**src/rtl/max7219_cmd_sched_if.sv**
```systemverilog
// Word stream from the MAX7219 command scheduler to the word serializer.
//
// Signals:
//   tx_valid  a word is presented (master -> slave)
//   tx_ready  serializer takes the word when tx_valid && tx_ready (slave -> master)
//   tx_addr   MAX7219 register address (master -> slave)
//   tx_data   MAX7219 register data (master -> slave)
interface max7219_cmd_sched_if;
    logic       tx_valid;
    logic       tx_ready;
    logic [7:0] tx_addr;
    logic [7:0] tx_data;

    modport master (output tx_valid, output tx_addr, output tx_data, input tx_ready);
    modport slave  (input tx_valid, input tx_addr, input tx_data, output tx_ready);
endinterface

```
**src/rtl/max7219_cmd_sched.sv**
```systemverilog
// Command scheduler for the MAX7219 8-digit display driver.
// After reset it issues the five-word power-up configuration. It then
// arbitrates shutdown, intensity and per-digit buffer updates, in that fixed
// priority, onto one address/data word stream for the serializer.
//
// Ports:
//   clk, reset_n        clock; asynchronous active-low reset
//   digit_we/idx/val    digit buffer write (one cycle per write)
//   intensity_req/val   intensity update strobe and value
//   shutdown_req/val    shutdown update strobe and value (1 = shut down)
//   tx                  word stream to the serializer (master side)
//   init_done           sticky once the power-up sequence has been accepted
//   busy                scheduler not idle, or any update still pending
module max7219_cmd_sched #(
    parameter int         NUM_DIGITS     = 8,
    parameter logic [7:0] SCAN_LIMIT     = 8'd7,
    parameter logic [3:0] INIT_INTENSITY = 4'hF,
    parameter logic [7:0] DECODE_MODE    = 8'hFF
) (
    input  logic                       clk,
    input  logic                       reset_n,
    input  logic                       digit_we,
    input  logic [2:0]                 digit_idx,
    input  logic [7:0]                 digit_val,
    input  logic                       intensity_req,
    input  logic [3:0]                 intensity_val,
    input  logic                       shutdown_req,
    input  logic                       shutdown_val,
    max7219_cmd_sched_if.master        tx,
    output logic                       init_done,
    output logic                       busy
);

    typedef enum logic [1:0] {ST_INIT, ST_IDLE, ST_SEND} state_t;

    state_t     state_reg;
    logic [2:0] init_cnt_reg;
    logic       tx_valid_reg;
    logic [7:0] tx_addr_reg;
    logic [7:0] tx_data_reg;
    logic       init_done_reg;

    logic       sd_pend_reg;
    logic       sd_val_reg;
    logic       int_pend_reg;
    logic [3:0] int_val_reg;

    logic [NUM_DIGITS-1:0] dirty_reg;
    logic [7:0]            buf_val [NUM_DIGITS];

    logic       in_idle;
    logic       load_sd;
    logic       load_int;
    logic       load_dig;
    logic [2:0] dig_sel;
    logic [7:0] dig_data;

    // Power-up configuration: display test off, normal operation, scan
    // limit, intensity, decode mode.
    function automatic logic [15:0] init_word(input logic [2:0] idx);
        case (idx)
            3'd0:    init_word = 16'h0F00;
            3'd1:    init_word = 16'h0C01;
            3'd2:    init_word = {8'h0B, SCAN_LIMIT};
            3'd3:    init_word = {8'h0A, 4'h0, INIT_INTENSITY};
            3'd4:    init_word = {8'h09, DECODE_MODE};
            default: init_word = 16'h0F00;
        endcase
    endfunction

    // Fixed-priority selection; only evaluated as a load while idle.
    assign in_idle  = (state_reg == ST_IDLE);
    assign load_sd  = in_idle && sd_pend_reg;
    assign load_int = in_idle && !sd_pend_reg && int_pend_reg;
    assign load_dig = in_idle && !sd_pend_reg && !int_pend_reg && (|dirty_reg);

    // Lowest-index dirty digit: scan downward so the lowest match wins.
    always_comb begin
        dig_sel  = 3'd0;
        dig_data = 8'h00;
        for (int i = NUM_DIGITS - 1; i >= 0; i--) begin
            if (dirty_reg[i]) begin
                dig_sel  = 3'(i);
                dig_data = buf_val[i];
            end
        end
    end

    // Digit storage. A write in the same edge as the load that clears the
    // dirty bit keeps the bit set, so the newer value is sent afterwards.
    genvar gi;
    generate
        for (gi = 0; gi < NUM_DIGITS; gi++) begin : g_digit
            logic [7:0] val_reg;
            logic       dirty_bit_reg;

            always_ff @(posedge clk or negedge reset_n) begin
                if (!reset_n) begin
                    val_reg       <= 8'h00;
                    dirty_bit_reg <= 1'b1;
                end else if (digit_we && (digit_idx == 3'(gi))) begin
                    val_reg       <= digit_val;
                    dirty_bit_reg <= 1'b1;
                end else if (load_dig && (dig_sel == 3'(gi))) begin
                    dirty_bit_reg <= 1'b0;
                end
            end

            assign buf_val[gi]   = val_reg;
            assign dirty_reg[gi] = dirty_bit_reg;
        end
    endgenerate

    // One pending slot per class; a new strobe beats the clear from a load.
    always_ff @(posedge clk or negedge reset_n) begin
        if (!reset_n) begin
            sd_pend_reg  <= 1'b0;
            sd_val_reg   <= 1'b0;
            int_pend_reg <= 1'b0;
            int_val_reg  <= 4'h0;
        end else begin
            if (shutdown_req) begin
                sd_pend_reg <= 1'b1;
                sd_val_reg  <= shutdown_val;
            end else if (load_sd) begin
                sd_pend_reg <= 1'b0;
            end

            if (intensity_req) begin
                int_pend_reg <= 1'b1;
                int_val_reg  <= intensity_val;
            end else if (load_int) begin
                int_pend_reg <= 1'b0;
            end
        end
    end

    // Main sequencer. Init words are chained back to back on accept; in
    // steady state an IDLE cycle separates each accept from the next load.
    always_ff @(posedge clk or negedge reset_n) begin
        if (!reset_n) begin
            state_reg     <= ST_INIT;
            init_cnt_reg  <= 3'd0;
            tx_valid_reg  <= 1'b0;
            tx_addr_reg   <= 8'h00;
            tx_data_reg   <= 8'h00;
            init_done_reg <= 1'b0;
        end else begin
            case (state_reg)
                ST_INIT: begin
                    if (!tx_valid_reg) begin
                        {tx_addr_reg, tx_data_reg} <= init_word(init_cnt_reg);
                        tx_valid_reg               <= 1'b1;
                    end else if (tx.tx_ready) begin
                        if (init_cnt_reg == 3'd4) begin
                            tx_valid_reg  <= 1'b0;
                            init_done_reg <= 1'b1;
                            init_cnt_reg  <= 3'd0;
                            state_reg     <= ST_IDLE;
                        end else begin
                            init_cnt_reg               <= init_cnt_reg + 3'd1;
                            {tx_addr_reg, tx_data_reg} <= init_word(init_cnt_reg + 3'd1);
                        end
                    end
                end
                ST_IDLE: begin
                    if (load_sd) begin
                        tx_addr_reg  <= 8'h0C;
                        tx_data_reg  <= {7'b0, ~sd_val_reg};
                        tx_valid_reg <= 1'b1;
                        state_reg    <= ST_SEND;
                    end else if (load_int) begin
                        tx_addr_reg  <= 8'h0A;
                        tx_data_reg  <= {4'h0, int_val_reg};
                        tx_valid_reg <= 1'b1;
                        state_reg    <= ST_SEND;
                    end else if (load_dig) begin
                        tx_addr_reg  <= 8'({5'b0, dig_sel}) + 8'd1;
                        tx_data_reg  <= dig_data;
                        tx_valid_reg <= 1'b1;
                        state_reg    <= ST_SEND;
                    end
                end
                ST_SEND: begin
                    if (tx.tx_ready) begin
                        tx_valid_reg <= 1'b0;
                        state_reg    <= ST_IDLE;
                    end
                end
                default: begin
                    state_reg    <= ST_INIT;
                    tx_valid_reg <= 1'b0;
                end
            endcase
        end
    end

    assign tx.tx_valid = tx_valid_reg;
    assign tx.tx_addr  = tx_addr_reg;
    assign tx.tx_data  = tx_data_reg;
    assign init_done   = init_done_reg;
    assign busy        = (state_reg != ST_IDLE) || sd_pend_reg || int_pend_reg || (|dirty_reg);

endmodule

```
**src/flat_wrapper.sv**
```systemverilog
// flat-port wrapper written by rule: the top's interface ports become plain ports
module max7219_cmd_sched_flat 
#(
    parameter int         NUM_DIGITS     = 8,
    parameter logic [7:0] SCAN_LIMIT     = 8'd7,
    parameter logic [3:0] INIT_INTENSITY = 4'hF,
    parameter logic [7:0] DECODE_MODE    = 8'hFF
)
  (clk, reset_n, digit_we, digit_idx, digit_val, intensity_req, intensity_val, shutdown_req, shutdown_val, init_done, busy, tx_tx_valid, tx_tx_addr, tx_tx_data, tx_tx_ready);
  max7219_cmd_sched_if tx_i ();
  input  logic clk;
  input  logic reset_n;
  input  logic digit_we;
  input  logic [2:0] digit_idx;
  input  logic [7:0] digit_val;
  input  logic intensity_req;
  input  logic [3:0] intensity_val;
  input  logic shutdown_req;
  input  logic shutdown_val;
  output logic init_done;
  output logic busy;
  output wire logic [$bits(tx_i.tx_valid)-1:0] tx_tx_valid;
  output wire logic [$bits(tx_i.tx_addr)-1:0] tx_tx_addr;
  output wire logic [$bits(tx_i.tx_data)-1:0] tx_tx_data;
  input wire logic [$bits(tx_i.tx_ready)-1:0] tx_tx_ready;
  assign tx_tx_valid = tx_i.tx_valid;
  assign tx_tx_addr = tx_i.tx_addr;
  assign tx_tx_data = tx_i.tx_data;
  assign tx_i.tx_ready = tx_tx_ready;
  max7219_cmd_sched #(.NUM_DIGITS(NUM_DIGITS), .SCAN_LIMIT(SCAN_LIMIT), .INIT_INTENSITY(INIT_INTENSITY), .DECODE_MODE(DECODE_MODE)) u_core (.clk(clk), .reset_n(reset_n), .digit_we(digit_we), .digit_idx(digit_idx), .digit_val(digit_val), .intensity_req(intensity_req), .intensity_val(intensity_val), .shutdown_req(shutdown_req), .shutdown_val(shutdown_val), .tx(tx_i), .init_done(init_done), .busy(busy));
endmodule
```
**config.mk**
```make
export PLATFORM = ihp-sg13g2
export DESIGN_NAME = max7219_cmd_sched_flat
export DESIGN_NICKNAME = d
export VERILOG_FILES = /design/src/rtl/max7219_cmd_sched_if.sv /design/src/rtl/max7219_cmd_sched.sv /design/src/flat_wrapper.sv
export SDC_FILE = /design/constraint.sdc
export NUM_CORES = 1
export LEC_CHECK = 0
export ABC_AREA = 1
export BUFFER_PORTS_ARGS = -buffer_cell sg13g2_buf_4
export CORE_MARGIN = 35
export CORE_UTILIZATION = 55
export CTS_CLUSTER_DIAMETER = 200
export DETAILED_ROUTE_END_ITERATION = 16
export PLACE_DENSITY_LB_ADDON = 0.1
export SLEW_MARGIN = 15
export SYNTH_ARGS = -nofsm -noshare
export SYNTH_HDL_FRONTEND = slang
export SYNTH_SLANG_ARGS = --single-unit
export TNS_END_PERCENT = 100
```
**constraint.sdc**
```tcl
create_clock -name clk -period 1.6 [get_ports clk]
set_input_delay 0.24 -clock clk [delete_from_list [all_inputs] [get_ports clk]]
set_output_delay 0.24 -clock clk [all_outputs]
set_load 0.02 [all_outputs]
```
== Word level (Yosys, flattened, before mapping) ==
Index checks and enable logic that the tools add are counted.
Cells by class
  add/sub/neg operators: 2
  eq/ne operators: 32
  muxes and demuxes: 69
  bitwise logic cells: 1
  reduce and logical (&&, ||, !) cells: 46
Operators with widths (number)
  two-way mux 8 bit: 20
  case mux 11 bit (4 select lines): 2
  case mux 8 bit (2 select lines): 2
  equality test 3 bit (second input constant): 10
  two-way mux 1 bit: 27
  two-way mux 3 bit: 9
  equality test 3 x 2 -> 1 bit (second input constant): 8
  nonzero test 2 bit: 11
  logical AND 1 bit: 21
  two-way mux 2 bit: 7
  equality test 3 x 1 -> 1 bit (second input constant): 4
  AND reduction 4 bit: 2
  OR reduction 8 bit: 1
  zero test 3 bit: 2
  inequality test 2 x 1 -> 1 bit (second input constant): 3
  inequality test 3 bit (second input constant): 2
  case mux 2 bit (3 select lines): 1
  AND reduction 5 bit: 1
  adder 3 x 1 -> 4 bit (second input constant): 1
  inequality test 2 bit (second input constant): 2
  inequality test 4 bit (second input constant): 1
  adder 3 x 1 -> 3 bit (second input constant): 1
  logical OR 1 bit: 3
  case mux 1 bit (3 select lines): 1
  other kinds (7): 8
Storage, ports and cells
  bits in registers: 102
  output and inout port bits: 19

== Logic depth before layout (Yosys ltp) ==
Gate-level depths: netlist of run 1.
  depth in word-level cells: 13
  mapped depth: 12

== Worst setup path before layout of run 1 ==
No wires, ideal clock.
  path kind: register -> register
  from: reg u_core.state_reg[1]
  to: reg u_core.tx_data_reg[3], in the netlist u_core.tx.tx_data[3]
  setup time: 0.122 ns
  arrival: 1.021 ns
  data required time: 1.478 ns
  slack: 0.457 ns
  cell stages (with the launch flop): 13
  path through: dfrbpq_1 -> buf_16 -> inv_8 -> nand2_2 -> nor2_2 -> nand2_2 -> buf_8 -> nor3_2 -> nor3_2 -> buf_8 -> nand2_2 -> a21oi_1 -> a21oi_2
Between the ends
  word-level cells in the longest chain between the ends: 6
  elaborated cells on any way between the ends: 15
Ends and longest elaborated chain
  from (decl): RTL line max7219_cmd_sched.sv:36  | state_t state_reg;
  from (signal assigned): RTL line max7219_cmd_sched.sv:142  | state_reg <= ST_INIT;
  from (signal assigned): RTL line max7219_cmd_sched.sv:159  | state_reg <= ST_IDLE;
  from (signal assigned): RTL line max7219_cmd_sched.sv:171  | state_reg <= ST_SEND;
  equality test 2 x 1 -> 1 bit: RTL line max7219_cmd_sched.sv:72, max7219_cmd_sched.sv:149
  logical AND 1 bit: RTL line max7219_cmd_sched.sv:74, max7219_cmd_sched.sv:75
  logical AND 1 bit, on equally long branches: RTL line max7219_cmd_sched.sv:75, max7219_cmd_sched.sv:74
  logical AND 1 bit / two-way mux 8 bit (equally long branches): RTL line max7219_cmd_sched.sv:75, max7219_cmd_sched.sv:172
  inequality test 4 bit (no line) / two-way mux 8 bit (equally long branches)
  AND reduction 4 bit (no line) / case mux 8 bit (2 select lines) (equally long branches)
  to (signal assigned): RTL line max7219_cmd_sched.sv:152  | {tx_addr_reg, tx_data_reg} <= init_word(init_cnt_reg);
  to (signal assigned): RTL line max7219_cmd_sched.sv:162  | {tx_addr_reg, tx_data_reg} <= init_word(init_cnt_reg + 3'd1);
  to (signal assigned): RTL line max7219_cmd_sched.sv:169  | tx_data_reg <= {7'b0, ~sd_val_reg};
  to (decl): RTL line max7219_cmd_sched.sv:40  | logic [7:0] tx_data_reg;
Parallel ways exist; a longest one is shown, timed or not.
A chain may end at the register's enable or synchronous reset.

== Final worst setup path of run 1 ==
  from: reg u_core.g_digit[0].dirty_bit_reg
  to: out busy
Between the ends
  word-level cells in the longest chain between the ends: 2
Ends and longest elaborated chain
  from (decl): RTL line max7219_cmd_sched.sv:95  | logic dirty_bit_reg;
  from (signal assigned): RTL line max7219_cmd_sched.sv:100  | dirty_bit_reg <= 1'b1;
  from (signal assigned): RTL line max7219_cmd_sched.sv:103  | dirty_bit_reg <= 1'b1;
  from (signal assigned): RTL line max7219_cmd_sched.sv:105  | dirty_bit_reg <= 1'b0;
  OR reduction 8 bit: RTL line max7219_cmd_sched.sv:202  | assign busy = (state_reg != ST_IDLE) || sd_pend_reg || int_pend_reg || (|dirty_reg);
  logical OR 1 bit: RTL line max7219_cmd_sched.sv:202
  to (decl): RTL line flat_wrapper.sv:21  | output logic busy;
No other way between the ends.

==> results of run 1 <==
-- placed cells by master (no fill, tap or decap), drive strengths merged --
master	count
nor3	8
xnor2	1
tielo	4
mux2	4
nand2	130
nand3	17
nand2b	6
a22oi	3
o21ai	42
dfrbpq	98
a21o	5
inv	78
a21oi	86
a221oi	9
nor2b	2
buf	106
nor2	84
-- per-stage QoR --
stage                     instances  cell area, um2
after floorplan                 587            8909
after global placement          651            9524
after detailed placement        651            9524
after CTS                       682            9996
after global routing            683           10010
final                           683           10010
-- path summary, 6_finish.rpt --
check	slack [ns]	cells after the start	end	from
worst max-delay path	0.17	5	busy	u_core.g_digit[0].dirty_bit_reg
max in group asynchronous	0.99	3	u_core.g_digit[5].val_reg[0]	reset_n
worst max register to register	0.28	10	u_core.tx.tx_addr[0]	u_core.init_cnt_reg[0]
worst min register to register	0.29	2	u_core.g_digit[0].val_reg[5]	u_core.g_digit[0].val_reg[5]
worst min-delay path	0.06	3	u_core.g_digit[5].val_reg[1]	digit_val[1]
min in group asynchronous	0.21	2	u_core.g_digit[1].dirty_bit_reg	reset_n
-- layer usage --
| layer | track usage | vias to the layer above | wire (um) |
|---|---|---|---|
| Metal1 | - | 2155 | - |
| Metal3 | 0.1045 | 73 | 8134 |
| Metal2 | 0.1438 | 1880 | 8774 |
| Metal5 | 0 | - | 10 |
| Metal4 | 0 | 3 | 376 |
-- timing repair --
item	in CTS	in global routing
pin swaps	0	1
setup endpoints to repair	1	1
setup buffers	0	1
gates resized for setup	1	3
endpoints found under the hold margin	0	0
-- tightest hold or removal path, delay by kind of cell --
| family | cells | cell delay (ns) |
|---|---|---|
| AOI/OAI and AO/OA | 1 | 0.04 |
| buffers and inverters | 1 | 0.06 |
| and+or+nand+nor | 1 | 0.04 |
-- cells by family after synthesis --
kind of cell / share of synthesized area
buffers and inverters: 0.07534
AND/OR/NAND/NOR: 0.2170
AO/OA/AOI/OAI: 0.1568
multiplexers: 0.008167
other: 0.0008167
XOR/XNOR: 0.001633
flip-flops: 0.5402
-- Yosys cell counts (all sizes together) (5+ instances only) --
cell    count
nand2     130
dfrbpq     98
a21oi      86
nor2       84
inv        64
o21ai      42
buf        24
nand3      17
a221oi      9
nor3        8
nand2b      6
a21o        5
-- power breakdown --
group	total [mW]	internal (mW)	switching, mW
Sequential	4.26	4.04	0.225
Combinational	1.42	0.578	0.837
Clock	1.42	0.782	0.639
Total	7.10	5.40	1.70
-- final cells by class --
cell class,instances,area (um2)
clock inverter,14,76.20
inverter,64,373.8
tie,4,29.03
fill,801,5318
clock buffer,17,391.9
timing repair buffer,89,918.1
multi-input combinational,397,3417
sequential,98,4805
==> results.toml, run 1 <==
[status]
status = "finished with violations"
violations = "fanout limit"

[critical_path]
cp_data_arrival_time_ns = 1.19
start_kind = "flip-flop"
crit_slowest_cell = "dfrbpq_1"
critPathTopFamily = "simple AND/OR/NAND/NOR gates"
crit_chain = "nand2_2 -> nand2b_1 -> inv_1 -> nand3_1 -> buf_4"
critical_path_buf_inv_count = 2
cpPeakStageDelay_ns = 0.26
cp-end-kind = "output port"
crit_type = "flip-flop to output port"
crit_required_ns = 1.36
worstPathMaxFanout = 7

[synth]
yosysWarnings = 1
synth.avg_cell_area_um2 = 15.22
synth_seq_cells = 98
netlist_area_um2 = 8887
synth.distinct_cells = 28
yosysSeqAreaShare = 0.5402
synth-main-ff-cell = "dfrbpq_1"
yosysTopAreaCellShare = 0.5402
synth_area_leaders = "dfrbpq_1 (54%), nand2_1 (10%), a21oi_1 (8.7%)"
syn_inst = 584
synth_top_cell_by_area = "dfrbpq_1"

[timing]
hold_viol_final = 0
drv_slew = 0
layout_setup_ws_ns = 0.1652
rsz0062_at_grt = "no"
holdWs_ns = 0.06018
final.min_clock_period_ns = 1.435
setup-violations-final = 0
setup_tns_ns = 0
fin_crit_sh = 0.8968
clock.fmax_mhz = 696.9
drv_fanout = 1
finalClockSkew_ns = 0.004389
max_slew_margin = 0.8423
worst_pin_slew_ns = 0.3954

[global_route]
overflow = 0
grt_pass1_vias = 4233
grt_pass1_wl_um = 27710
antenna_found_initial = 0
track_usage = 0.06115
grt_max_degree = 17

[layout]
drive_gt1_frac = 0.1201
largest_reg_flops = 64
n_antenna_cell = 0
postLayoutCoreUtil = 0.6531
areaGrowthSynthToFinish_pct = 12.64
layout.nets = 693

[power]
finalPower_mw = 7.097
p_per_area_nw_per_um2 = 709.0
peakVddDrop_uv = 12310
p_leak_nw = 380.7

[detailed_routing]
drc_errors = 0
vias = 4111
routed_wl_um = 17300
wire_per_inst_um = 25.32
drtPass1Iterations = 4
drt_iter0_drc = 234
viasPerCell = 6.019
ant_nets = 0

[floorplanning]
pin_count = 41
tapCellCount = 0
die_w_um = 197.1
dieArea_um2 = 38850
initial_utilization = 0.5798
coreArea_um2 = 15330
die_h_um = 197.1
placementRows = 32

[clocking]
numCtsBuffers = 17
cts_sinks = 98
cts_hold_buf = 0
cts_tree = "built"
clk_pin_slew_worst_paths_ns = 0.04
root_buffer = "buf_4"
insertion_delay_ns = 0.35
cts_max_level = 4
clk_path_buf_depth = 2

[run]
max-cap-violations = 0

[place]
dp_hpwl_um = 13860
place_ws_ns = 0.2770
gp_congestion = 0.4863
numPortBuffers = 36

[min_path]
worstHoldPathType = "input pin to flip-flop"
Note: power is estimated with default switching activity, not from simulation.
==> run 2, diff against run 1 <==
--- a/config.mk
+++ b/config.mk
@@ -8,7 +8,7 @@
 export ABC_AREA = 1
 export BUFFER_PORTS_ARGS = -buffer_cell sg13g2_buf_4
 export CORE_MARGIN = 35
-export CORE_UTILIZATION = 55
+export CORE_UTILIZATION = 50
 export CTS_CLUSTER_DIAMETER = 200
 export DETAILED_ROUTE_END_ITERATION = 16
 export PLACE_DENSITY_LB_ADDON = 0.1
==> run 2 against run 1 <==
Compared with the run above:
- cell count up 0.15%
- setup slack worse by 0.021 ns
- maximum frequency decreased by 1.4%
- the flow still finishes with violations (fanout limit)
- utilization fell by 6.7 points
- die area grew 6.4%
- non-clock buffer count is 1 higher
- clock power hardly changed
- sequential share of layout area is essentially flat
- first-iteration DRC count is 37% lower
==> results.toml, run 2 (same netlist as run 1, synthesis figures left out) <==
[status]
status = "finished with violations"
violations = "fanout limit"

[clocking]
numCtsBuffers = 17
cts_max_level = 4
insertion_delay_ns = 0.33
cts_tree = "built"
cts_sinks = 98
clk_pin_slew_worst_paths_ns = 0.04
clk_path_buf_depth = 2
root_buffer = "buf_4"
cts_hold_buf = 0

[layout]
layout.nets = 694
largest_reg_flops = 64
areaGrowthSynthToFinish_pct = 12.68
nFillCells = 956
drive_gt1_frac = 0.1184
multi_input_area_um2 = 3413
seqCellArea_um2 = 4803
n_antenna_cell = 0
mostFrequentLayoutCells = "nand2_1 (127), dfrbpq_1 (97), a21oi_1 (85)"
final_common_cell = "nand2_1"

[critical_path]
start_kind = "flip-flop"
timing.rr.start = "u_core.state_reg[1]"
cp-end-kind = "output port"
r2r_slack_ns = 0.23
crit_chain = "nor2_2 -> nand2b_1 -> nor2_1 -> nand3_1 -> buf_4"
cp-startpoint = "u_core.state_reg[1]"
crit_type = "flip-flop to output port"
crit_slowest_cell = "dfrbpq_1"
cp_data_arrival_time_ns = 1.22
worstRegToRegCells = 11
cpPeakStageDelay_ns = 0.27
r2r-end = "u_core.tx.tx_addr[2]"
critPathTopFamily = "simple AND/OR/NAND/NOR gates"
critical_path_buf_inv_count = 1
worstPathMaxFanout = 6
crit_required_ns = 1.36

[floorplanning]
tapCellCount = 0
placementRows = 34
die_h_um = 203.3
die_w_um = 203.3
pin_count = 41
dieArea_um2 = 41340
initial_utilization = 0.5201
coreArea_um2 = 17090

[global_route]
grt_max_degree = 17
grt_pass1_vias = 4236
antenna_found_initial = 0
track_usage = 0.05677
overflow = 0
grt_pass1_wl_um = 27320

[timing]
fin_crit_sh = 0.9097
worst_pin_slew_ns = 0.2743
max_slew_margin = 0.8906
finalClockSkew_ns = 0.004820
setup-violations-final = 0
clock.fmax_mhz = 687.0
holdWs_ns = 0.07026
setup_tns_ns = 0
hold_viol_final = 0
drv_fanout = 1
rsz0062_at_grt = "no"
drv_slew = 0
final.min_clock_period_ns = 1.456

[min_path]
min_from = "shutdown_req"
worstHoldPathType = "input pin to flip-flop"
min_to = "u_core.sd_pend_reg"
hold_depth = 2

[power]
p_leak_nw = 486.3
peakVddDrop_uv = 13700
p_per_area_nw_per_um2 = 706.0

[detailed_routing]
viasPerCell = 5.925
wl_metal2_um = 8915
drt_iter0_drc = 148
vias = 4053
wl_metal3_um = 8264
ant_nets = 0
drtPass1Iterations = 4
drc_errors = 0
wl_metal4_um = 168
routed_wl_um = 17350
wire_per_inst_um = 25.36

[place]
gp_congestion = 0.5103
numPortBuffers = 36
dp_hpwl_um = 14000

[run]
max-cap-violations = 0
-- run 2: where the power goes --
| group | switching, mW | total [mW] | internal [mW] |
|---|---|---|---|
| combinational | 0.837 | 1.42 | 0.580 |
| sequential | 0.216 | 4.25 | 4.03 |
| clock | 0.623 | 1.40 | 0.780 |
-- run 2: area by class of cell --
cell class,count,share of cell area
clock buffer,17,0.03914
multi-input combinational,397,0.3408
tie,4,0.002899
timing repair buffer,90,0.09259
clock inverter,14,0.007610
sequential,98,0.4796
inverter,64,0.03733
-- run 2: per-stage QoR --
stage / setup slack (ns) / cells / power, mW / utilization / area, um2
6_report: 0.1444 / 684 / 7.069 / 0.5860 / 10010
5_1_grt: 0.005686 / 684 / 7.398 / 0.5860 / 10010
4_1_cts: 0.05900 / 682 / 7.098 / 0.5851 / 9997
3_5_place_dp: 0.2602 / 651 / 5.688 / 0.5574 / 9526
3_3_place_gp: 0.2910 / 651 / 5.649 / 0.5574 / 9526
2_1_floorplan: 0.4567 / 587 / 5.214 / - / 8909
-- run 2: how the worst max path moves through the flow --
stage               cells past startpoint                    to  slack (ns)
floorplan                              12  u_core.tx.tx_data[3]        0.46
global placement                       11  u_core.tx.tx_addr[2]        0.29
detailed placement                     11  u_core.tx.tx_addr[2]        0.26
CTS                                     6                  busy        0.06
global route                            5                  busy       0.006
finish                                  5                  busy        0.14
-- run 2: per-layer routing --
layer | vias to the layer above | share of wire | GRT usage
Metal4 | 0 | 0.0097 | 0
Metal5 | - | 0 | 0
Metal3 | 32 | 0.48 | 0.09931
Metal1 | 2162 | - | -
Metal2 | 1859 | 0.51 | 0.1303
-- run 2: repair_timing --
action                     in CTS  in global routing
setup buffers                   0                  2
gates cloned                    0                  0
gates resized for setup         1                  1
setup endpoints to repair       1                  1
pin swaps                       0                  1
-- run 2: worst reg2reg max path: cells and delay by family (launching register included) --
kind,cells,stage delay (ns)
and+or+nand+nor,9,0.68
DFF,1,0.30
buffers and inverters,2,0.28
==> run 3, diff against run 2 <==
--- a/config.mk
+++ b/config.mk
@@ -11,7 +11,7 @@
 export CORE_UTILIZATION = 50
 export CTS_CLUSTER_DIAMETER = 200
 export DETAILED_ROUTE_END_ITERATION = 16
-export PLACE_DENSITY_LB_ADDON = 0.1
+export PLACE_DENSITY_LB_ADDON = 0.12
 export SLEW_MARGIN = 15
 export SYNTH_ARGS = -nofsm -noshare
 export SYNTH_HDL_FRONTEND = slang
==> run 3 against run 2 <==
Compared with the run above:
- the run still ends with fanout limit unresolved
- routed wire length grew 0.45%
- flip-flop and latch count is the same
- clock power barely moved
- clock-buffer cell count unchanged
- first-iteration DRC count increased by 28%
- cell count grew 0.15%
- hold slack worse by 0.0041 ns
- non-clock buffer count up 1
- sequential share of layout area about the same
- global-route usage about the same
- clock skew about the same
- die area did not move
- critical path type unchanged
==> results.toml, run 3 (same netlist as run 1, synthesis figures left out) <==
[detailed_routing]
drc_errors = 0
wire_per_inst_um = 25.44
drtPass1Iterations = 4
vias = 4126
routed_wl_um = 17430
wl_metal3_um = 8176
viasPerCell = 6.023
ant_nets = 0
drt_iter0_drc = 189
wl_metal4_um = 533
wl_metal2_um = 8717

[timing]
setup_tns_ns = 0
drv_slew = 0
finalClockSkew_ns = 0.004800
max_slew_margin = 0.8798
worst_pin_slew_ns = 0.3013
clock.fmax_mhz = 690.7
fin_crit_sh = 0.9049
setup-violations-final = 0
drv_fanout = 1
final.min_clock_period_ns = 1.448
rsz0062_at_grt = "no"
hold_viol_final = 0

[power]
peakVddDrop_uv = 9532
p_leak_nw = 486.0
p_per_area_nw_per_um2 = 707.1

[critical_path]
crit_required_ns = 1.36
cpPeakStageDelay_ns = 0.26
crit_slowest_cell = "dfrbpq_1"
start_kind = "flip-flop"
cp_data_arrival_time_ns = 1.21
cp-end-kind = "output port"
crit_type = "flip-flop to output port"
crit_chain = "nand2_2 -> nand2b_1 -> inv_1 -> nand3_1 -> buf_4"
worstPathMaxFanout = 7

[clocking]
cts_sinks = 98
numCtsBuffers = 17
cts_tree = "built"
insertion_delay_ns = 0.34
clk_pin_slew_worst_paths_ns = 0.04
cts_max_level = 4
root_buffer = "buf_4"
clk_path_buf_depth = 2
cts_hold_buf = 0

[place]
dp.cells = 653
gp_congestion = 0.5021
dp_hpwl_um = 13960
numPortBuffers = 36

[layout]
n_antenna_cell = 0
largest_reg_flops = 64
drive_gt1_frac = 0.1212
final_cells = 685
mostFrequentLayoutCells = "nand2_1 (126), dfrbpq_1 (96), a21oi_1 (85)"
areaGrowthSynthToFinish_pct = 12.76
final_common_cell = "nand2_1"
layout.nets = 695

[global_route]
grt_pass1_wl_um = 27590
antenna_found_initial = 0
grt_max_degree = 17
grt_pass1_vias = 4205
track_usage = 0.05721
overflow = 0

[floorplanning]
dieArea_um2 = 41340
tapCellCount = 0
die_w_um = 203.3
initial_utilization = 0.5201
placementRows = 34
die_h_um = 203.3
pin_count = 41
coreArea_um2 = 17090

[run]
max-cap-violations = 0

[min_path]
worstHoldPathType = "input pin to flip-flop"

[status]
status = "finished with violations"
violations = "fanout limit"
## run 3: cell count changes in the layout (fill, tap and decap cells not counted), sizes merged
cell	change
buf	+1
## run 3: through the flow
stage,hold slack (ns),utilization,power (mW),area (um2),setup slack (ns)
2_1_floorplan,0.2657,-,5.214,8909,0.4567
3_3_place_gp,0.2834,0.5580,5.660,9535,0.2979
3_5_place_dp,0.2834,0.5580,5.707,9535,0.2394
4_1_cts,0.05244,0.5856,7.127,10010,0.05731
5_1_grt,0.03833,0.5864,7.421,10020,0.03603
6_report,0.06619,0.5864,7.086,10020,0.1522
## run 3: worst max-delay path, delay by kind of cell (launching register included)
kind | cells | cell delay (ns)
buffers and inverters | 2 | 0.20
DFF | 1 | 0.26
and+or+nand+nor | 3 | 0.41
## run 3: path summary, 6_finish.rpt
kind | start | endpoint | slack, ns | cells past startpoint
hold / removal | digit_val[2] | u_core.g_digit[5].val_reg[2] | 0.07 | 3
setup / recovery | u_core.g_digit[0].dirty_bit_reg | busy | 0.15 | 5
max in group asynchronous | reset_n | u_core.g_digit[4].dirty_bit_reg | 1.02 | 3
min in group asynchronous | reset_n | u_core.tx.tx_addr[0] | 0.25 | 2
setup reg to reg | u_core.init_cnt_reg[0] | u_core.tx.tx_addr[2] | 0.22 | 11
hold reg to reg | u_core.g_digit[0].val_reg[2] | u_core.g_digit[0].val_reg[2] | 0.29 | 2
## run 3: report_power, final
group | internal, mW | total, mW | switching [mW]
Combinational | 0.578 | 1.42 | 0.842
Clock | 0.781 | 1.41 | 0.624
Sequential | 4.04 | 4.26 | 0.223
## run 3: layer usage
| metal | track usage | part of all wire |
|---|---|---|
| Metal5 | 0 | 0 |
| Metal4 | 0.0002080 | 0.031 |
| Metal3 | 0.09526 | 0.47 |
| Metal2 | 0.1372 | 0.50 |
## run 3: repair_timing
action / CTS / global route
cloned: 0 / 0
pin swaps: 0 / 1
setup endpoints to repair: 1 / 1
endpoints found under the hold margin: 0 / 0
setup buffers: 0 / 1
gates resized for setup: 1 / 3
## run 3: area by class of cell
cell class                 instances  area (um2)
inverter                          64       373.8
multi-input combinational        397        3417
timing repair buffer              91       929.0
fill                             961        7067
clock inverter                    14       76.20
clock buffer                      17       391.9
tie                                4       29.03
sequential                        98        4805
